File: config.mk
export PLATFORM = ihp-sg13g2
export DESIGN_NAME = serial_adder_ctrl
export DESIGN_NICKNAME = d
export VERILOG_FILES = /design/src/rtl/serial_adder_ctrl_pkg.sv /design/src/rtl/serial_adder_ctrl_adder_nbit.sv /design/src/rtl/serial_adder_ctrl.sv
export SDC_FILE = /design/constraint.sdc
export NUM_CORES = 1
export LEC_CHECK = 0
export BUFFER_PORTS_ARGS = -buffer_cell sg13g2_buf_2
export CORE_MARGIN = 20
export CORE_UTILIZATION = 60
export DETAILED_ROUTE_END_ITERATION = 8
export HOLD_SLACK_MARGIN = 0.12
export PLACE_DENSITY_LB_ADDON = 0.1
export SETUP_SLACK_MARGIN = 0.15
export SLEW_MARGIN = 5
export SYNTH_ARGS = -nofsm -noshare
export SYNTH_HDL_FRONTEND = slang
export SYNTH_SLANG_ARGS = --single-unit
File: constraint.sdc
create_clock -name clk -period 2.3 [get_ports clk]
set_input_delay 0.115 -clock clk [delete_from_list [all_inputs] [get_ports clk]]
set_output_delay 0.115 -clock clk [all_outputs]
set_load 0.005 [all_outputs]
File: src/rtl/serial_adder_ctrl_pkg.sv
// Shared types and constants for the slice-serial adder controller.
package serial_adder_ctrl_pkg;

  typedef enum logic [1:0] {
    IDLE = 2'd0,
    ADD  = 2'd1,
    DONE = 2'd2
  } state_t;

  localparam int SLICE_BITS_DEFAULT = 4;

endpackage

File: src/rtl/serial_adder_ctrl_adder_nbit.sv
// Plain ripple N-bit adder slice with carry in/out; the only adder in the block.
module adder_nbit #(
  parameter int N = 4
) (
  input  logic [N-1:0] a,
  input  logic [N-1:0] b,
  input  logic         cin,
  output logic [N-1:0] sum,
  output logic         cout
);

  assign {cout, sum} = a + b + {{N{1'b0}}, cin};

endmodule

File: src/rtl/serial_adder_ctrl.sv
// Adds two TOTAL_BITS operands one SLICE_BITS slice per cycle through a single
// shared adder_nbit, then presents a registered sum/overflow with a done pulse.
module serial_adder_ctrl
  import serial_adder_ctrl_pkg::*;
#(
  parameter int TOTAL_BITS = 16,
  parameter int SLICE_BITS = SLICE_BITS_DEFAULT
) (
  input  logic                  clk,
  input  logic                  n_rst,
  input  logic                  start,
  input  logic [TOTAL_BITS-1:0] a,
  input  logic [TOTAL_BITS-1:0] b,
  input  logic                  carry_in,
  output logic                  busy,
  output logic                  done,
  output logic [TOTAL_BITS-1:0] sum,
  output logic                  overflow
);

  localparam int N  = TOTAL_BITS / SLICE_BITS;
  localparam int CW = $clog2(N) + 1;
  localparam logic [CW-1:0] LAST_SLICE = CW'(N - 1);

  generate
    if (TOTAL_BITS % SLICE_BITS != 0) begin : g_bad_width
      $error("TOTAL_BITS must be a multiple of SLICE_BITS");
    end
  endgenerate

  state_t                state_q, state_d;
  logic [CW-1:0]         cnt_q, cnt_d;
  logic [TOTAL_BITS-1:0] a_q, a_d;
  logic [TOTAL_BITS-1:0] b_q, b_d;
  logic [TOTAL_BITS-1:0] res_q, res_d;
  logic                  carry_q, carry_d;
  logic [TOTAL_BITS-1:0] sum_q, sum_d;
  logic                  ovf_q, ovf_d;

  logic [SLICE_BITS-1:0] slice_sum;
  logic                  slice_cout;

  adder_nbit #(.N(SLICE_BITS)) u_slice (
    .a    (a_q[SLICE_BITS-1:0]),
    .b    (b_q[SLICE_BITS-1:0]),
    .cin  (carry_q),
    .sum  (slice_sum),
    .cout (slice_cout)
  );

  always_comb begin
    state_d = state_q;
    cnt_d   = cnt_q;
    a_d     = a_q;
    b_d     = b_q;
    res_d   = res_q;
    carry_d = carry_q;
    sum_d   = sum_q;
    ovf_d   = ovf_q;
    case (state_q)
      IDLE: begin
        if (start) begin
          a_d     = a;
          b_d     = b;
          carry_d = carry_in;
          cnt_d   = '0;
          state_d = ADD;
        end
      end
      ADD: begin
        // Result fills from the top so the first slice ends up in the LSBs.
        a_d     = a_q >> SLICE_BITS;
        b_d     = b_q >> SLICE_BITS;
        res_d   = (res_q >> SLICE_BITS) |
                  (TOTAL_BITS'(slice_sum) << (TOTAL_BITS - SLICE_BITS));
        carry_d = slice_cout;
        cnt_d   = cnt_q + 1'b1;
        if (cnt_q == LAST_SLICE) begin
          state_d = DONE;
          sum_d   = res_d;
          ovf_d   = slice_cout;
        end
      end
      DONE: begin
        state_d = IDLE;
      end
      default: begin
        state_d = IDLE;
      end
    endcase
  end

  always_ff @(posedge clk or negedge n_rst) begin
    if (!n_rst) begin
      state_q <= IDLE;
      cnt_q   <= '0;
      a_q     <= '0;
      b_q     <= '0;
      res_q   <= '0;
      carry_q <= 1'b0;
      sum_q   <= '0;
      ovf_q   <= 1'b0;
    end else begin
      state_q <= state_d;
      cnt_q   <= cnt_d;
      a_q     <= a_d;
      b_q     <= b_d;
      res_q   <= res_d;
      carry_q <= carry_d;
      sum_q   <= sum_d;
      ovf_q   <= ovf_d;
    end
  end

  assign busy     = (state_q != IDLE);
  assign done     = (state_q == DONE);
  assign sum      = sum_q;
  assign overflow = ovf_q;

endmodule
==> results of run 1 <==
==> final cells by class <==
cell class / count / share of cell area
clock buffer: 17 / 0.05445
clock inverter: 13 / 0.009831
inverter: 15 / 0.01210
multi-input combinational: 156 / 0.2901
sequential: 67 / 0.4560
timing repair buffer: 116 / 0.1775
==> state kept, by name, indices dropped and copies added, names as in the netlist <==
signal	count
cnt_q	3
b_q	16
res_q	12
overflow	1
state_q	2
carry_q	1
sum	16
a_q	16
==> worst register-to-register path: cells and delay by family, from the launching register on <==
kind	cells	stage delay, ns
AO/OA/AOI/OAI	1	0.32
multiplexers	1	0.18
buffers and inverters	3	0.59
flip-flops	1	0.19
==> power groups by stage <==
stage          logic, W  registers [W]  clock network [W]
2_1_floorplan   0.00114        0.00249                  0
3_3_place_gp    0.00138        0.00253                  0
3_5_place_dp    0.00140        0.00254                  0
4_1_cts         0.00145        0.00253           0.000877
5_1_grt         0.00159        0.00257           0.000924
6_report        0.00145        0.00252           0.000867
==> per-layer routing <==
layer   GRT usage  vias to the layer above
Metal1          -                     1187
Metal2     0.1973                     1018
Metal3     0.1127                       30
Metal4          0                        0
Metal5          0                        -
==> cells in the final DEF (no fill, tap or decap), drive strengths merged <==
cell / n
a21o: 3
a21oi: 11
a221oi: 2
a22oi: 11
and2: 1
buf: 96
dfrbpq: 67
dlygate4sd3: 37
inv: 28
mux2: 66
nand2: 17
nand2b: 2
nand3: 1
nand3b: 1
nand4: 2
nor2: 9
nor2b: 2
nor3: 2
nor4: 1
o21ai: 15
or2: 1
or3: 1
or4: 1
xnor2: 6
xor2: 1
==> kinds of logic after synthesis <==
| group | after synthesis |
|---|---|
| AO/OA/AOI/OAI | 42 |
| XOR/XNOR | 7 |
| buffers and inverters | 27 |
| flip-flops | 67 |
| multiplexers | 66 |
| AND/OR/NAND/NOR | 41 |
==> worst max-delay path by stage <==
stage / depth (start not counted) / startpoint / end / slack (ns)
global route: 5 / state_q[0]$_DFFE_PN0P_ / a_q[9]$_DFFE_PN0P_ / 0.82
global placement: 6 / state_q[1]$_DFFE_PN0P_ / b_q[0]$_DFFE_PN0P_ / 0.96
CTS: 5 / state_q[0]$_DFFE_PN0P_ / a_q[9]$_DFFE_PN0P_ / 0.93
detailed placement: 5 / state_q[0]$_DFFE_PN0P_ / a_q[9]$_DFFE_PN0P_ / 0.94
finish: 5 / state_q[0]$_DFFE_PN0P_ / a_q[9]$_DFFE_PN0P_ / 0.91
floorplan: 6 / b_q[0]$_DFFE_PN0P_ / carry_q$_DFFE_PN0P_ / 1.34
==> metrics by stage <==
stage | power (W) | cell area (sq um) | hold slack, ns
2_1_floorplan | 0.003625 | 5645 | 0.2120
4_1_cts | 0.004859 | 7198 | 0.1352
6_report | 0.004843 | 7198 | 0.1511
3_3_place_gp | 0.003905 | 6131 | 0.2705
3_5_place_dp | 0.003942 | 6131 | 0.2781
5_1_grt | 0.005091 | 7198 | 0.1504
==> timing repair <==
item	CTS	global route
resized for setup	0	0
hold buffers	37	0
endpoints found under the hold margin	35	0
==> metrics, run 1 <==
minimum clock period 1.395 ns; hold_sp start; Well-Tap Cells 0; global-route wire length before repair 15640 um; hpwl dp 6951 um; Metal3 wire len 4303 um; Post-Route WL 9906 um; Post-Place Cells 317; clk sinks 67; initial core utilization 0.6449; leakage power 165.1 nW; DRT iter0 DRCs 100; vias in the first global route 2389; worst path cell trace buf_1 > o21ai_1 > buf_1 > buf_2 > mux2_1; Sw Ratio 0.2378; dpl ws 0.9428 ns; Synth Flop Type dfrbpq_1; critical path's top delay family buffers and inverters; DR WL Metal4 126 um; max_slew headroom 0.8675; total core area 8753 sq um; Reg-to-Reg End a_q[9]$_DFFE_PN0P_; Antenna Nets Post-Route 0; critical path class register to register; Startpoint Class register; final-report max-slew violation count 0; Row Count 24; vias 2235; fillers 284; reg2reg start state_q[0]$_DFFE_PN0P_; Cells after Synth 250; Hold WC Path Type input pin to register; CTS Buffer Depth 2; storage element area 3282 sq um; Final Hold Vio Count 0; syn_area_per_cell 22.58 sq um; failing checks max-fanout violations; I/O Buffers 54; height of the chip 137.0 um; CTS Buf Count 17; number of max-cap violations 0; CTS root buffer buf_4; Post-synth top cells dfrbpq_1, mux2_1, nand2_1, o21ai_1, inv_1; layout cell share with drive strength beyond 1 0.2083; fin util 0.8223; area leader, netlist dfrbpq_1; worst path required time 2.51 ns; compound-gate portion of the synthesized area 0.07579; DR vias/cell 5.820; crit path DAT 1.61 ns; fin nets 409; Synth area leaders dfrbpq_1, mux2_1, o21ai_1; worst setup margin 0.9051 ns; CTS tree done; CP Capture Type register; Worst IR Drop VDD 0.005995 V; DRC Markers 0; WHS Endpoint carry_q$_DFFE_PN0P_; syn_nets 286; status complete, but fails checks; # diodes 0; area delta synth->final 27.52%; Die Span X 137.0 um; clock network fraction of design power 0.179; Metal2 wire length 5476 um; Pwr Density 672.9 nW/um^2; multi-input combinational cell area 2088 sq um; antenna violations before repair 0; RSZ-0062 raised after global routing false; CP Buf/Inv Count 3; crit-path max FO 8; I/O pin total 55; simple-gate share of the synthesized area 0.06365; Reg clk slew, reported paths 0.03 ns; sequential share of power 0.521; # H-tree levels 4; Tot GR Track Use 0.07489; largest net degree at the start of global routing 17; Reg2Reg Setup Slack 0.91 ns; Logic pwr share 0.300; Clock Latency Late Sink 0.33 ns; mux cell area share after synthesis 0.2125; register area share after synthesis 0.5815; Crit-path slowest cell o21ai_1; cell internal pwr 0.003692 W; worst r2r path cells 5; max-fanout violation count 1; First-pass DRT Iterations 4; top routing layer in use Metal4; fmax 716.9 MHz; worst stage delay on the critical path 0.32 ns; Yosys top cell area share 0.5815; slew at the pin closest to its max-slew limit 0.3321 ns; crit share post-route 0.6065; final setup violation count 0; post-synthesis instance area 5645 sq um; Avg WL per Cell 25.80 um; final std cells w/o fill 384; Synth Warn # 1; Top cell by count, worst path buf_1; largest family of logic cells by synthesized area multiplexers; hold path depth 4; clk_skew 0.004474 ns; count leader, synth dfrbpq_1; GPL Wtd Cong 0.5322; xor and xnor fraction of the mapped netlist area 0.01800; Congestion Overflow GR 0; distinct cell type count after synthesis 32; flops & latches, synth 67; Net Switching 0.001152 W; setup_tns 0 ns; die area 18770 sq um; Setup Fix Bufs, Post-CTS 0
Note: power is estimated with default switching activity, not from simulation.
==> run 2: changes to the inputs <==
CORE_UTILIZATION = 56   (was 60)
clock period = 1.5 ns   (was 2.3 ns; I/O delays follow)
==> metrics, run 2 (synthesized netlist as in run 1, its figures left out) <==
Metal4 Track Usage GR 0 (unchanged); CTS Buf Count 17 (unchanged); Row Count 25 (+4.2%); die area 19710 sq um (+5.0%); area delta synth->final 28.13%; Reg2Reg Setup Slack 0.27 ns (-0.64 ns); I/O pin total 55 (unchanged); max_slew headroom 0.8738 (+0.006254); placed instance area 6149 sq um (+0.30%); max-fanout violation count 1 (unchanged); total power 0.007510 W (+55%); crit share post-route 0.8206 (+0.2141); Pwr Density 1038 nW/um^2 (+54%); vias in the first global route 2398 (+0.38%); fmax 812.4 MHz (+13%); fillers 357 (+26%); leakage power 203.1 nW (+23%); height of the chip 140.4 um (+2.5%); Reg clk slew, reported paths 0.03 ns (about the same); Avg WL per Cell 27.23 um (+5.5%); minimum clock period 1.231 ns (-0.1640 ns); failing checks max-fanout violations; clock network fraction of design power 0.179 (about the same); Clock Latency Late Sink 0.34 ns (about the same); I/O Buffers 54 (unchanged); DRC Markers 0 (unchanged); post-route cell area 7232 sq um (+0.48%); crit-path max FO 5 (-3); hpwl dp 7379 um (+6.2%); Net Switching 0.001835 W (+59%); CP Capture Type register; storage element area 3282 sq um (unchanged); dpl ws 0.3430 ns (-0.5998 ns); worst setup margin 0.2692 ns (-0.6360 ns); DR vias/cell 5.964 (+2.5%); total core area 9435 sq um (+7.8%); CTS Buffer Depth 2 (unchanged); Sw Ratio 0.2443 (+0.006521); hold slack 0.1861 ns (+0.03492 ns); commonest non-fill, non-tap cell in the layout dfrbpq_1; DRT iter0 DRCs 119 (+19%); reg2reg start state_q[1]$_DFFE_PN0P_; Setup Fix Bufs, Post-CTS 0 (unchanged); Die Span X 140.4 um (+2.5%); CTS tree done; Tot GR Track Use 0.07663 (+0.001745); vias 2308 (+3.3%); Well-Tap Cells 0 (unchanged); critical path class register to register; worst path required time 1.70 ns (-0.81 ns); Antenna Nets Post-Route 0 (unchanged); Post-CTS Resized 0 (unchanged); busiest grt layer Metal2; slew at the pin closest to its max-slew limit 0.3164 ns (-0.01568 ns); global-route wire length before repair 16270 um (+4.1%); Metal2 usage in global routing 0.2054 (+0.008113); sequential share of power 0.519 (-0.002); status complete, but fails checks; Worst IR Drop VDD 0.01112 V (+86%); Post-Route WL 10540 um (+6.4%); # diodes 0 (unchanged); cell internal pwr 0.005675 W (+54%); commonest non-fill, non-tap cells in the layout dfrbpq_1, mux2_1, buf_2, dlygate4sd3_1, inv_1; number of max-cap violations 0 (unchanged); crit path DAT 1.43 ns (-0.18 ns); clk_skew 0.005968 ns (+0.001495 ns); CTS root buffer buf_4; final-report max-slew violation count 0 (unchanged); GPL Wtd Cong 0.5320 (about the same); Global Route Metal3 Usage 0.1128 (+0.0001147); fin nets 412 (+0.73%); setup_tns 0 ns (unchanged); # H-tree levels 4 (unchanged); Worst Setup SP state_q[1]$_DFFE_PN0P_; clk sinks 67 (unchanged); initial core utilization 0.5983 (-0.04663); RSZ-0062 raised after global routing false; Final Hold Vio Count 0 (unchanged); Logic pwr share 0.302 (+0.002); largest net degree at the start of global routing 17 (unchanged); layout cell share with drive strength beyond 1 0.2119 (+0.003553); First-pass DRT Iterations 4 (unchanged); hold_sp start; multi-input combinational cell area 2088 sq um (unchanged); antenna violations before repair 0 (unchanged); Congestion Overflow GR 0 (unchanged); final setup violation count 0 (unchanged); Startpoint Class register; Hold WC Path Type input pin to register
run 2: what timing repair did:
action | in CTS | in global routing
endpoints found under the hold margin | 37 | 0
endpoints found under the setup margin | 0 | 0
hold buffers | 38 | 0
run 2: worst paths after layout:
check / endpoint / depth (start not counted)
min: a_q[1]$_DFFE_PN0P_ / 3
min reg2reg: sum[13]$_DFFE_PN0P_ / 2
max reg2reg: b_q[14]$_DFFE_PN0P_ / 5
max: b_q[14]$_DFFE_PN0P_ / 5
min in group asynchronous: res_q[11]$_DFFE_PN0P_ / 2
max in group asynchronous: b_q[4]$_DFFE_PN0P_ / 4
run 2: routing by layer:
metal | share of wire | wire length [um]
Metal3 | 0.43 | 4522
Metal4 | 0.021 | 226
Metal5 | 0 | 0
Metal2 | 0.55 | 5789
run 2: cell type report:
type	count	share of cell area
clock buffer	17	0.05419
clock inverter	13	0.009784
inverter	15	0.01204
multi-input combinational	156	0.2888
sequential	67	0.4538
timing repair buffer	119	0.1814
run 2: worst max-delay path: stages (launching register included):
cell	delay, ns
dfrbpq_1	0.22
buf_1	0.13
nor2_1	0.16
a22oi_1	0.10
dlygate4sd3_1	0.40
o21ai_1	0.10
run 2: through the flow:
step,utilization,std cells
2_1_floorplan,-,250
5_1_grt,0.7665,387
3_3_place_gp,0.6517,319
4_1_cts,0.7665,387
6_report,0.7665,387
3_5_place_dp,0.6517,319
run 2: power groups by stage:
stage	combinational (W)	sequential (W)	clock, W
detailed placement	0.00219	0.00392	0
global placement	0.00215	0.00390	0
global route	0.00249	0.00396	0.00144
CTS	0.00227	0.00390	0.00136
floorplan	0.00175	0.00381	0
finish	0.00227	0.00390	0.00134
